===== src/rtl/pipeline_hazard_ctrl_pkg.sv =====
// Shared state encodings and constants for the VeSPA pipeline hazard controller.
package pipeline_hazard_ctrl_pkg;

    typedef enum logic [1:0] {
        HZ_RUN     = 2'd0,
        HZ_MEMWAIT = 2'd1,
        HZ_DRAIN   = 2'd2,
        HZ_HALTED  = 2'd3
    } hz_state_e;

    localparam logic [4:0] REG_ZERO = 5'd0;

endpackage


===== src/rtl/pipeline_hazard_ctrl_load_use_detect.sv =====
// Combinational load-use comparator: a load in EX feeds a source register read in ID.
module pipeline_hazard_ctrl_load_use_detect
    import pipeline_hazard_ctrl_pkg::*;
#(
    parameter bit R0_IS_ZERO = 1'b1
) (
    input  logic       i_ExIsLoad,
    input  logic       i_ExWrEnRf,
    input  logic [4:0] i_ExRdst,
    input  logic [4:0] i_IdRs1,
    input  logic [4:0] i_IdRs2,
    input  logic       i_IdUsesRs1,
    input  logic       i_IdUsesRs2,
    output logic       o_LoadUse
);

    logic w_DstLive;
    logic w_Rs1Hit;
    logic w_Rs2Hit;

    // A hard-wired zero register can never carry a pending load result.
    assign w_DstLive = (i_ExRdst != REG_ZERO) || !R0_IS_ZERO;
    assign w_Rs1Hit  = i_IdUsesRs1 && (i_IdRs1 == i_ExRdst);
    assign w_Rs2Hit  = i_IdUsesRs2 && (i_IdRs2 == i_ExRdst);
    assign o_LoadUse = i_ExIsLoad && i_ExWrEnRf && w_DstLive && (w_Rs1Hit || w_Rs2Hit);

endmodule


===== src/rtl/pipeline_hazard_ctrl.sv =====
// Stall/flush sequencing for the 5-stage VeSPA pipeline: memory waits, branch
// squashes, load-use bubbles and HLT drain, plus debug stall/timeout counters.
module pipeline_hazard_ctrl
    import pipeline_hazard_ctrl_pkg::*;
#(
    parameter int MEM_TIMEOUT  = 255,
    parameter int DRAIN_CYCLES = 3,
    parameter bit R0_IS_ZERO   = 1'b1
) (
    input  logic        i_Clk,
    input  logic        i_Rst,
    input  logic [4:0]  i_IdRs1,
    input  logic [4:0]  i_IdRs2,
    input  logic        i_IdUsesRs1,
    input  logic        i_IdUsesRs2,
    input  logic        i_IdHalt,
    input  logic        i_ExIsLoad,
    input  logic        i_ExWrEnRf,
    input  logic [4:0]  i_ExRdst,
    input  logic        i_ExBranchTaken,
    input  logic        i_MemReq,
    input  logic        i_MemReady,
    output logic        o_StallPc,
    output logic        o_StallIfId,
    output logic        o_StallIdEx,
    output logic        o_StallExMem,
    output logic        o_StallMemWb,
    output logic        o_FlushIfId,
    output logic        o_FlushIdEx,
    output logic        o_Halted,
    output logic        o_MemTimeout,
    output logic [31:0] o_StallCount
);

    localparam logic [7:0] TIMEOUT_LIM = 8'(MEM_TIMEOUT);
    localparam logic [7:0] DRAIN_LAST  = 8'(DRAIN_CYCLES - 1);

    hz_state_e   r_State;
    logic [7:0]  r_WaitCnt;
    logic [7:0]  r_DrainCnt;
    logic        r_Halted;
    logic        r_MemTimeout;
    logic [31:0] r_StallCount;

    logic        w_LoadUse;
    logic        w_MemWait;
    logic        w_Draining;
    logic [7:0]  w_WaitNext;

    pipeline_hazard_ctrl_load_use_detect #(
        .R0_IS_ZERO (R0_IS_ZERO)
    ) u_load_use (
        .i_ExIsLoad  (i_ExIsLoad),
        .i_ExWrEnRf  (i_ExWrEnRf),
        .i_ExRdst    (i_ExRdst),
        .i_IdRs1     (i_IdRs1),
        .i_IdRs2     (i_IdRs2),
        .i_IdUsesRs1 (i_IdUsesRs1),
        .i_IdUsesRs2 (i_IdUsesRs2),
        .o_LoadUse   (w_LoadUse)
    );

    // Once halted the core ignores memory entirely; only reset leaves HALTED.
    assign w_MemWait  = i_MemReq && !i_MemReady && (r_State != HZ_HALTED);
    assign w_Draining = (r_State == HZ_DRAIN) || (r_State == HZ_HALTED);
    assign w_WaitNext = (r_WaitCnt == 8'hFF) ? r_WaitCnt : r_WaitCnt + 8'd1;

    always_comb begin
        o_StallPc    = 1'b0;
        o_StallIfId  = 1'b0;
        o_StallIdEx  = 1'b0;
        o_StallExMem = 1'b0;
        o_StallMemWb = 1'b0;
        o_FlushIfId  = 1'b0;
        o_FlushIdEx  = 1'b0;
        if (!i_Rst) begin
            if (w_MemWait) begin
                o_StallPc    = 1'b1;
                o_StallIfId  = 1'b1;
                o_StallIdEx  = 1'b1;
                o_StallExMem = 1'b1;
                o_StallMemWb = 1'b1;
            end else if (w_Draining) begin
                o_StallPc    = 1'b1;
                o_StallIfId  = 1'b1;
                o_FlushIdEx  = 1'b1;
            end else if (i_ExBranchTaken) begin
                o_FlushIfId  = 1'b1;
                o_FlushIdEx  = 1'b1;
            end else if (w_LoadUse) begin
                o_StallPc    = 1'b1;
                o_StallIfId  = 1'b1;
                o_FlushIdEx  = 1'b1;
            end else if (i_IdHalt) begin
                o_StallPc    = 1'b1;
                o_StallIfId  = 1'b1;
            end
        end
    end

    always_ff @(posedge i_Clk) begin
        if (i_Rst) begin
            r_State      <= HZ_RUN;
            r_WaitCnt    <= 8'd0;
            r_DrainCnt   <= 8'd0;
            r_Halted     <= 1'b0;
            r_MemTimeout <= 1'b0;
            r_StallCount <= 32'd0;
        end else begin
            if (o_StallPc) begin
                r_StallCount <= r_StallCount + 32'd1;
            end
            case (r_State)
                HZ_RUN, HZ_MEMWAIT: begin
                    if (w_MemWait) begin
                        r_State   <= HZ_MEMWAIT;
                        r_WaitCnt <= w_WaitNext;
                        if (w_WaitNext >= TIMEOUT_LIM) begin
                            r_MemTimeout <= 1'b1;
                        end
                    end else begin
                        r_WaitCnt <= 8'd0;
                        // HLT only takes effect when it is not being squashed or re-issued.
                        if (i_IdHalt && !i_ExBranchTaken && !w_LoadUse) begin
                            r_State    <= HZ_DRAIN;
                            r_DrainCnt <= 8'd0;
                        end else begin
                            r_State <= HZ_RUN;
                        end
                    end
                end
                HZ_DRAIN: begin
                    if (!w_MemWait) begin
                        if (r_DrainCnt == DRAIN_LAST) begin
                            r_State  <= HZ_HALTED;
                            r_Halted <= 1'b1;
                        end else begin
                            r_DrainCnt <= r_DrainCnt + 8'd1;
                        end
                    end
                end
                HZ_HALTED: begin
                    r_State <= HZ_HALTED;
                end
                default: begin
                    r_State <= HZ_RUN;
                end
            endcase
        end
    end

    assign o_Halted     = r_Halted;
    assign o_MemTimeout = r_MemTimeout;
    assign o_StallCount = r_StallCount;

endmodule


===== config.mk =====
export PLATFORM = asap7
export DESIGN_NAME = pipeline_hazard_ctrl
export DESIGN_NICKNAME = d
export VERILOG_FILES = /design/src/rtl/pipeline_hazard_ctrl_pkg.sv /design/src/rtl/pipeline_hazard_ctrl_load_use_detect.sv /design/src/rtl/pipeline_hazard_ctrl.sv
export SDC_FILE = /design/constraint.sdc
export NUM_CORES = 1
export LEC_CHECK = 0
export BUFFER_PORTS_ARGS = -buffer_cell BUFx2_ASAP7_75t_R
export CAP_MARGIN = 20
export CORE_MARGIN = 1.2
export CORE_UTILIZATION = 25
export CORNER = BC
export CTS_BUF_LIST = BUFx8_ASAP7_75t_R
export DETAILED_ROUTE_END_ITERATION = 6
export GPL_TIMING_DRIVEN = 0
export HOLD_SLACK_MARGIN = 8.0
export SYNTH_ARGS = -nofsm -noshare
export SYNTH_HDL_FRONTEND = slang
export SYNTH_SLANG_ARGS = --single-unit

===== constraint.sdc =====
# times in ps, capacitances in fF
create_clock -name i_Clk -period 235 [get_ports i_Clk]
set_input_delay 11.75 -clock i_Clk [delete_from_list [all_inputs] [get_ports i_Clk]]
set_output_delay 11.75 -clock i_Clk [all_outputs]
set_load 3 [all_outputs]

===== asap7_excerpts/config.mk =====
# Excerpt of asap7/config.mk
# A value set with ?= is a default, which the design's own settings replace.
export DONT_USE_CELLS          = *x1p*_ASAP7* *xp*_ASAP7*
export DONT_USE_CELLS          += SDF* ICG*
export PLACE_DENSITY ?= 0.60
export MIN_ROUTING_LAYER       ?= M2
export MIN_CLK_ROUTING_LAYER   ?= M4
export MAX_ROUTING_LAYER       ?= M7

===== asap7_excerpts/tech.lef =====
# Excerpt of asap7/lef/asap7_tech_1x_201209.lef
LAYER M2
  TYPE ROUTING ;
  DIRECTION HORIZONTAL ;
  WIDTH 0.018 ;
  PITCH 0.045 0.036 ;
END M2
LAYER M3
  TYPE ROUTING ;
  DIRECTION VERTICAL ;
  PITCH 0.036 ;
  WIDTH 0.018 ;
END M3
LAYER M4
  TYPE ROUTING ;
  DIRECTION HORIZONTAL ;
  PITCH 0.048 ;
  WIDTH 0.024 ;
END M4
LAYER M5
  TYPE ROUTING ;
  DIRECTION VERTICAL ;
  PITCH 0.048 ;
  WIDTH 0.024 ;
END M5
LAYER M6
  TYPE ROUTING ;
  DIRECTION HORIZONTAL ;
  PITCH 0.064 ;
  WIDTH 0.032 ;
END M6
LAYER M7
  TYPE ROUTING ;
  DIRECTION VERTICAL ;
  PITCH 0.064 ;
  WIDTH 0.032 ;
  TYPE ROUTING ;
  DIRECTION VERTICAL ;
END M7
# Excerpt of asap7/lef/asap7sc7p5t_28_R_1x_220121a.lef
SITE asap7sc7p5t
  CLASS CORE ;
  SIZE 0.054 BY 0.270 ;
END asap7sc7p5t

===== asap7_excerpts/setRC.tcl =====
# Excerpt of asap7/setRC.tcl
# kohm/um and fF/um, for estimates until the routed wires are extracted.
set_layer_rc -layer M2 -resistance 4.62311E-02 -capacitance 1.84542E-01
set_layer_rc -layer M3 -resistance 3.63251E-02 -capacitance 1.53955E-01
set_layer_rc -layer M4 -resistance 2.03083E-02 -capacitance 1.89434E-01
set_layer_rc -layer M5 -resistance 1.93005E-02 -capacitance 1.71593E-01
set_layer_rc -layer M6 -resistance 1.18619E-02 -capacitance 1.76146E-01
set_layer_rc -layer M7 -resistance 1.25311E-02 -capacitance 1.47030E-01
set_wire_rc -signal -resistance 3.23151E-02 -capacitance 1.73323E-01
set_wire_rc -clock -resistance 5.13971E-02 -capacitance 1.44549E-01

===== asap7_excerpts/cells.lib =====
/* An excerpt, not the whole library; the values are those that the flow read. Cells: for some kinds
   of gate, the type with the most total area after synthesis. Some cells of the worst setup path
   after synthesis are included. Some of that path's arcs have their delay table, with only the
   index points near the path's slews and loads. The other tables are samples, cut to their first
   index points. Units and nominal conditions, the same in each file, are given once. Everything
   else is left out. */
/* asap7/lib/NLDM/asap7sc7p5t_INVBUF_RVT_FF_nldm_220122.lib.gz */
library (asap7sc7p5t_INVBUF_RVT_FF_nldm_211120) {
  delay_model : table_lookup;
  capacitive_load_unit (1,ff);
  leakage_power_unit : "1pW";
  time_unit : "1ps";
  voltage_unit : "1V";
  nom_temperature : 0;
  nom_voltage : 0.77;
  operating_conditions (PVT_0P77V_0C) {
    process : 1;
    temperature : 0;
    voltage : 0.77;
  }
  lu_table_template (delay_template_7x7_x1) {
    variable_1 : input_net_transition;
    variable_2 : total_output_net_capacitance;
  }
  cell (BUFx3_ASAP7_75t_R) {
    area : 0.08748;
    pin (Y) {
      direction : output;
      function : "A";
      timing () {
        related_pin : "A";
        timing_sense : positive_unate;
        timing_type : combinational;
        cell_fall (delay_template_7x7_x1) {
          index_1 ("5, 10, 20, 40");
          index_2 ("2.88, 5.76");
          values ( \
            "13.7857, 16.5021", \
            "15.4008, 18.1104", \
            "18.4813, 21.196", \
            "23.1935, 26.0286" \
          );
        }
      }
    }
    pin (A) {
      direction : input;
      capacitance : 0.693513;
    }
  }
  cell (INVx1_ASAP7_75t_R) {
    area : 0.04374;
    leakage_power () {
      value : 32.6162;
    }
    pin (Y) {
      direction : output;
      function : "!A";
    }
    pin (A) {
      direction : input;
      capacitance : 0.683716;
    }
  }
  cell (INVx2_ASAP7_75t_R) {
    area : 0.05832;
    pin (Y) {
      direction : output;
      function : "!A";
      timing () {
        related_pin : "A";
        timing_sense : negative_unate;
        timing_type : combinational;
        cell_rise (delay_template_7x7_x1) {
          index_1 ("10, 20");
          index_2 ("1.44, 2.88");
          values ( \
            "6.27745, 8.52927", \
            "8.25895, 11.2629" \
          );
        }
      }
    }
    pin (A) {
      direction : input;
      capacitance : 1.32045;
    }
  }
}
/* asap7/lib/NLDM/asap7sc7p5t_OA_RVT_FF_nldm_211120.lib.gz */
library (asap7sc7p5t_OA_RVT_FF_nldm_211120) {
  lu_table_template (delay_template_7x7_x1) {
    variable_1 : input_net_transition;
    variable_2 : total_output_net_capacitance;
  }
  cell (OA21x2_ASAP7_75t_R) {
    area : 0.10206;
    pin (Y) {
      direction : output;
      function : "(A1 * B) + (A2 * B)";
      timing () {
        related_pin : "A1";
        timing_sense : positive_unate;
        timing_type : combinational;
        cell_rise (delay_template_7x7_x1) {
          index_1 ("10, 20");
          index_2 ("1.44, 2.88, 5.76");
          values ( \
            "17.2546, 19.8084, 24.1784", \
            "20.0816, 22.6091, 26.9702" \
          );
        }
      }
    }
    pin (A1) {
      direction : input;
      capacitance : 0.618357;
    }
    pin (A2) {
      direction : input;
      capacitance : 0.64849;
    }
    pin (B) {
      direction : input;
      capacitance : 0.636321;
    }
  }
}
/* asap7/lib/NLDM/asap7sc7p5t_SIMPLE_RVT_FF_nldm_211120.lib.gz */
library (asap7sc7p5t_SIMPLE_RVT_FF_nldm_250407) {
  lu_table_template (delay_template_7x7) {
    variable_1 : input_net_transition;
    variable_2 : total_output_net_capacitance;
  }
  cell (OR3x1_ASAP7_75t_R) {
    area : 0.08748;
    cell_leakage_power : 72.8067;
    leakage_power () {
      value : 72.8067;
    }
    pin (Y) {
      direction : output;
      function : "(A) + (B) + (C)";
    }
    pin (A) {
      direction : input;
      capacitance : 0.653695;
    }
    pin (B) {
      direction : input;
      capacitance : 0.613187;
    }
    pin (C) {
      direction : input;
      capacitance : 0.646268;
    }
  }
  cell (OR4x1_ASAP7_75t_R) {
    area : 0.10206;
    pin (Y) {
      direction : output;
      function : "(A) + (B) + (C) + (D)";
      timing () {
        related_pin : "D";
        timing_sense : positive_unate;
        timing_type : combinational;
        cell_fall (delay_template_7x7) {
          index_1 ("10, 20, 40");
          index_2 ("0.72, 1.44");
          values ( \
            "26.2724, 29.148", \
            "27.7786, 30.6621", \
            "30.1552, 33.0999" \
          );
        }
      }
    }
    pin (A) {
      direction : input;
      capacitance : 0.65693;
    }
    pin (B) {
      direction : input;
      capacitance : 0.613645;
    }
    pin (C) {
      direction : input;
      capacitance : 0.612334;
    }
    pin (D) {
      direction : input;
      capacitance : 0.630443;
    }
  }
}
/* asap7/lib/NLDM/asap7sc7p5t_SEQ_RVT_FF_nldm_220123.lib */
library (asap7sc7p5t_SEQ_RVT_FF_nldm_220123) {
  power_lut_template (passive_power_template_7x1) {
    variable_1 : input_transition_time;
  }
  cell (DFFHQNx1_ASAP7_75t_R) {
    area : 0.2916;
    leakage_power () {
      value : 150.698;
    }
    pin (QN) {
      direction : output;
      function : "IQN";
    }
    pin (CLK) {
      direction : input;
      capacitance : 0.52201;
      internal_power () {
        when : "(!D * !QN)";
        fall_power (passive_power_template_7x1) {
          index_1 ("5, 10, 20");
          values ( \
            "0.729938, 0.724046, 0.718802" \
          );
        }
      }
    }
    pin (D) {
      direction : input;
      capacitance : 0.62135;
    }
    ff (IQN,IQNN) {
      clocked_on : "CLK";
      next_state : "!D";
    }
  }
}

The excerpt's cells in the synthesized netlist
{"lib_cell": "DFFHQNx1", "count": 52, "area_um2": 15.163}
{"lib_cell": "INVx1", "count": 58, "area_um2": 2.537}
{"lib_cell": "OR3x1", "count": 27, "area_um2": 2.362}
{"lib_cell": "OR4x1", "count": 18, "area_um2": 1.837}
{"lib_cell": "OA21x2", "count": 17, "area_um2": 1.735}
{"lib_cell": "INVx2", "count": 2, "area_um2": 0.117}
{"lib_cell": "BUFx3", "count": 1, "area_um2": 0.087}
{"lib_cell": "types not in the excerpt (25)", "count": 175, "area_um2": 19.960}
{"lib_cell": "total", "count": 350, "area_um2": 43.798}

Cell delays on the worst setup path before layout
Ideal clock, no wire load.
{"block": "synth_launch", "path_kind": "reg2reg", "launch_clock_arrival_ps": 0.0}
{"lib_cell": "DFFHQNx1", "arc": "CLK -> QN", "edge_in_out": "rise -> fall", "in_slew_ps": 0.0, "load_fF": 4.26, "cell_delay_ps": 44.3, "out_arrival_ps": 44.3}
{"lib_cell": "OR4x1", "arc": "D -> Y", "edge_in_out": "fall -> fall", "in_slew_ps": 31.2, "load_fF": 1.20, "cell_delay_ps": 31.1, "out_arrival_ps": 75.3}
{"lib_cell": "OR4x1", "arc": "D -> Y", "edge_in_out": "fall -> fall", "in_slew_ps": 12.7, "load_fF": 1.33, "cell_delay_ps": 29.1, "out_arrival_ps": 104.4}
{"lib_cell": "BUFx6f", "arc": "A -> Y", "edge_in_out": "fall -> fall", "in_slew_ps": 13.2, "load_fF": 8.40, "cell_delay_ps": 17.2, "out_arrival_ps": 121.7}
{"lib_cell": "OR5x1", "arc": "E -> Y", "edge_in_out": "fall -> fall", "in_slew_ps": 10.6, "load_fF": 0.69, "cell_delay_ps": 32.3, "out_arrival_ps": 154.0}
{"lib_cell": "BUFx3", "arc": "A -> Y", "edge_in_out": "fall -> fall", "in_slew_ps": 11.5, "load_fF": 5.75, "cell_delay_ps": 18.6, "out_arrival_ps": 172.6}
{"lib_cell": "INVx2", "arc": "A -> Y", "edge_in_out": "fall -> rise", "in_slew_ps": 12.8, "load_fF": 2.86, "cell_delay_ps": 9.2, "out_arrival_ps": 181.8}
{"lib_cell": "AND4x1", "arc": "C -> Y", "edge_in_out": "rise -> rise", "in_slew_ps": 11.5, "load_fF": 0.61, "cell_delay_ps": 21.8, "out_arrival_ps": 203.6}
{"lib_cell": "OA21x2", "arc": "A1 -> Y", "edge_in_out": "rise -> rise", "in_slew_ps": 10.0, "load_fF": 0.62, "cell_delay_ps": 15.8, "out_arrival_ps": 219.4}
{"block": "synth_path_end", "arrival_ps": 219.4, "required_time_ps": 219.9, "setup_slack_ps": 0.5}

==> qor.yml <==
post-route-period-util: 0.9823
syn_avg_cell_area_um2: 0.1251
mappedNetlistArea_um2: 43.80
finalNonFillerCells: 538
rsz0062_at_grt: "no"
r2r-start: "o_StallCount[3]"
cp.required_ps: 267
io_buffers: 65
hp-start: "i_Rst"
slew_viol_final: 0
num_antenna_cells: 0
intPower_uw: 488.8
first_pass_iters: 4
cts_inserted_buffers: 5
crit_top_cell: "OR4x1"
drc: 0
arrival_ps: 263
syn_to_final_growth_pct: 23.60
drt_wl_total_um: 1016
clockBufferDepth: 2
yosysWarnings: 1
hp-class: "in2reg"
die_y_um: 15.64
wl_per_cell_um: 1.888
setup_violations: 0
dpl.cell_count: 511
cts_tree: "done"
holdPathEnd: "r_DrainCnt[3]"
power_frac_clock: 0.335
crit_path_end_kind: "flip-flop"
h-tree-depth: 2
slowest_stage: "DFFHQNx2"
pwr-share-comb: 0.155
peakVddDrop_mv: 3.210
nNetsFinal: 466
syn_inst: 350
grt_pass1_vias: 3305
crit_path_start_kind: "flip-flop"
slowest_delay_ps: 43
ys_seq_elements: 52
hold_depth: 4
cts_root_buf: "BUFx8"
reg2reg_slack_ps: 4
fmaxAchievable_mhz: 4332
synth_nets: 375
ys_seq_area_frac: 0.3462
switching_share: 0.2656
final.min_clock_period_ps: 230.8
p_per_area_nw_per_um2: 12300
die_area_um2: 244.5
power_frac_seq: 0.511
die_x_um: 15.64
vias: 3561
status: "finished clean"
utilization: 0.3170
place_hpwl_um: 766.3
clkLatencyLatePin_ps: 39
finalClockSkew_ps: 3.204
r2r_end: "o_StallCount[20]"
grt_use_total: 0.05081
cp_cell_sequence: "OR4x1 -> OR4x1 -> BUFx6f -> OR5x1 -> BUFx3 -> INVx3 -> AND2x4 -> OA211x2"
start_util: 0.2565
boundaryPins: 66
worst_pin_slew_ps: 65.04
hold_violations: 0
path_clk_slew_ps: 16
crit_type: "reg2reg"
drive_gt1_frac: 0.3959
grt_max_degree: 17
relSlewSlack: 0.7967
p_leak_nw: 34.26
rows: 48
drt_iter0_markers: 51
ant_nets: 0
cts.sinks: 52
critPathMaxFanout: 9
grt_pass1_wl_um: 1625
routed_via_density: 6.619
overflow: 0
synth_cell_types: 32
core_um2: 170.8
gp_congestion: 0.5383
p_switching_uw: 176.8
drv_cap: 0
reg2reg_depth: 8
## worst max path at each step
stage               cells after the start  slack (ps)          endpoint             from
floorplan                               8         0.5  o_StallCount[24]  o_StallCount[3]
CTS                                     8           2  o_StallCount[20]  o_StallCount[4]
detailed placement                      8         -11  o_StallCount[20]  o_StallCount[3]
global placement                        8         -11  o_StallCount[20]  o_StallCount[3]
global route                            8         0.1  o_StallCount[20]  o_StallCount[3]
finish                                  8           4  o_StallCount[20]  o_StallCount[3]
## metrics by stage
| step | hold WS (ps) | setup WS [ps] | power [mW] | instance area, um^2 | TNS (ps) |
|---|---|---|---|---|---|
| 2_1_floorplan | 25.86 | 0.5404 | 0.4249 | 43.80 | 0 |
| 3_3_place_gp | 36.76 | -11.04 | 0.4504 | 51.34 | -45.26 |
| 3_5_place_dp | 37.14 | -10.94 | 0.4515 | 51.34 | -45.56 |
| 4_1_cts | 8.713 | 1.585 | 0.6679 | 53.16 | 0 |
| 5_1_grt | 9.677 | 0.1032 | 0.6840 | 54.14 | 0 |
| 6_report | 8.632 | 4.154 | 0.6657 | 54.14 | 0 |
## critical path, delay by kind of cell (launching register included)
family / cells / cell delay, ps
and+or+nand+nor: 4 / 111
buffers and inverters: 3 / 46
AOI/OAI and AO/OA: 1 / 20
DFF: 1 / 43
## area by class of cell
class | count | area [um^2]
sequential | 52 | 15.18
timing repair buffer | 84 | 6.386
multi-input combinational | 220 | 24.44
fill | 802 | 116.6
tap | 96 | 2.799
buffer | 18 | 1.545
clock buffer | 5 | 0.8748
clock inverter | 3 | 0.2333
inverter | 60 | 2.683
## placed cells by master, fill, tap and decap left out, types with 2 or more instances in the layout
| master | n |
|---|---|
| OR4x1 | 18 |
| AOI211x1 | 11 |
| AND5x1 | 3 |
| OA21x2 | 17 |
| AO31x2 | 2 |
| AND3x1 | 8 |
| XNOR2x2 | 11 |
| BUFx6f | 3 |
| AO32x1 | 3 |
| AND4x1 | 7 |
| AOI221x1 | 2 |
| OR2x2 | 6 |
| OA31x2 | 2 |
| INVx1 | 59 |
| OR3x1 | 27 |
| NOR2x1 | 12 |
| AOI21x1 | 10 |
| NAND2x1 | 7 |
| AO21x1 | 21 |
| OA211x2 | 12 |
| OR5x1 | 6 |
| AND2x2 | 10 |
| AO221x1 | 6 |
| BUFx3 | 19 |
| OAI21x1 | 14 |
| INVx3 | 3 |
| BUFx8 | 5 |
| DFFHQNx1 | 51 |
| NOR3x1 | 2 |
| BUFx2 | 80 |
## cells by family (layout without fill, tap and decap cells)
logic type	Yosys count	in the layout	share of synthesized area
AOI/OAI and AO/OA	101	101	0.2826
xor gates and xnor gates	11	11	0.04028
buffers and inverters	78	170	0.09587
DFF	52	52	0.3462
and+or+nand+nor	108	108	0.2350
## layer usage
layer,GRT usage,vias to the layer above,wire [um]
M2,0.1226,1920,436
M4,0.02246,27,101
M7,0,-,0
M6,0,0,0
M5,0.005678,0,11
M1,-,1419,-
M3,0.09626,195,467
## synth_stat cells
library cell / instances / area share
OA211x2: 12 / 0.032
AND2x2: 10 / 0.020
AND4x1: 7 / 0.016
INVx2: 2 / 0.0027
AND3x1: 8 / 0.016
OAI21x1: 14 / 0.037
AOI211x1: 11 / 0.044
BUFx3: 1 / 0.0020
AO221x1: 6 / 0.020
OR5x1: 6 / 0.016
OR3x2: 1 / 0.0023
AO31x2: 2 / 0.011
NOR2x1: 12 / 0.024
OA22x2: 1 / 0.0033
DFFHQNx1: 52 / 0.35
OA21x2: 17 / 0.040
AOI221x1: 2 / 0.0093
NOR3x1: 2 / 0.0073
NAND2x1: 7 / 0.014
AND2x4: 1 / 0.0033
OR2x2: 6 / 0.012
AO21x1: 21 / 0.042
INVx1: 58 / 0.058
OR4x1: 18 / 0.042
XNOR2x2: 11 / 0.040
OA31x2: 2 / 0.010
OR3x1: 27 / 0.054
BUFx6f: 3 / 0.010
AOI21x1: 10 / 0.027
AO32x1: 3 / 0.0080
BUFx2: 14 / 0.023
AND5x1: 3 / 0.0080
## state kept, by name, summed over array words and instances, names as in the netlist
name,flops
o_Halted,1
o_MemTimeout,1
o_StallCount,32
r_DrainCnt,8
r_State,2
r_WaitCnt,8
## power by group through the flow
| stage | Sequential, mW | Combinational (mW) | Clock [mW] |
|---|---|---|---|
| floorplan | 0.351 | 0.0736 | 0 |
| global route | 0.340 | 0.108 | 0.236 |
| detailed placement | 0.352 | 0.0998 | 0 |
| global placement | 0.352 | 0.0987 | 0 |
| finish | 0.340 | 0.103 | 0.223 |
| CTS | 0.340 | 0.101 | 0.226 |
## what timing repair did
action,CTS,global route
setup buffers,7,11
gates resized for setup,2,1
pin swaps,2,1
hold buffers,1,0
endpoints found under the setup margin,8,8
cloned,0,0
endpoints found under the hold margin,1,0
Power figures use the tool's default switching activity.
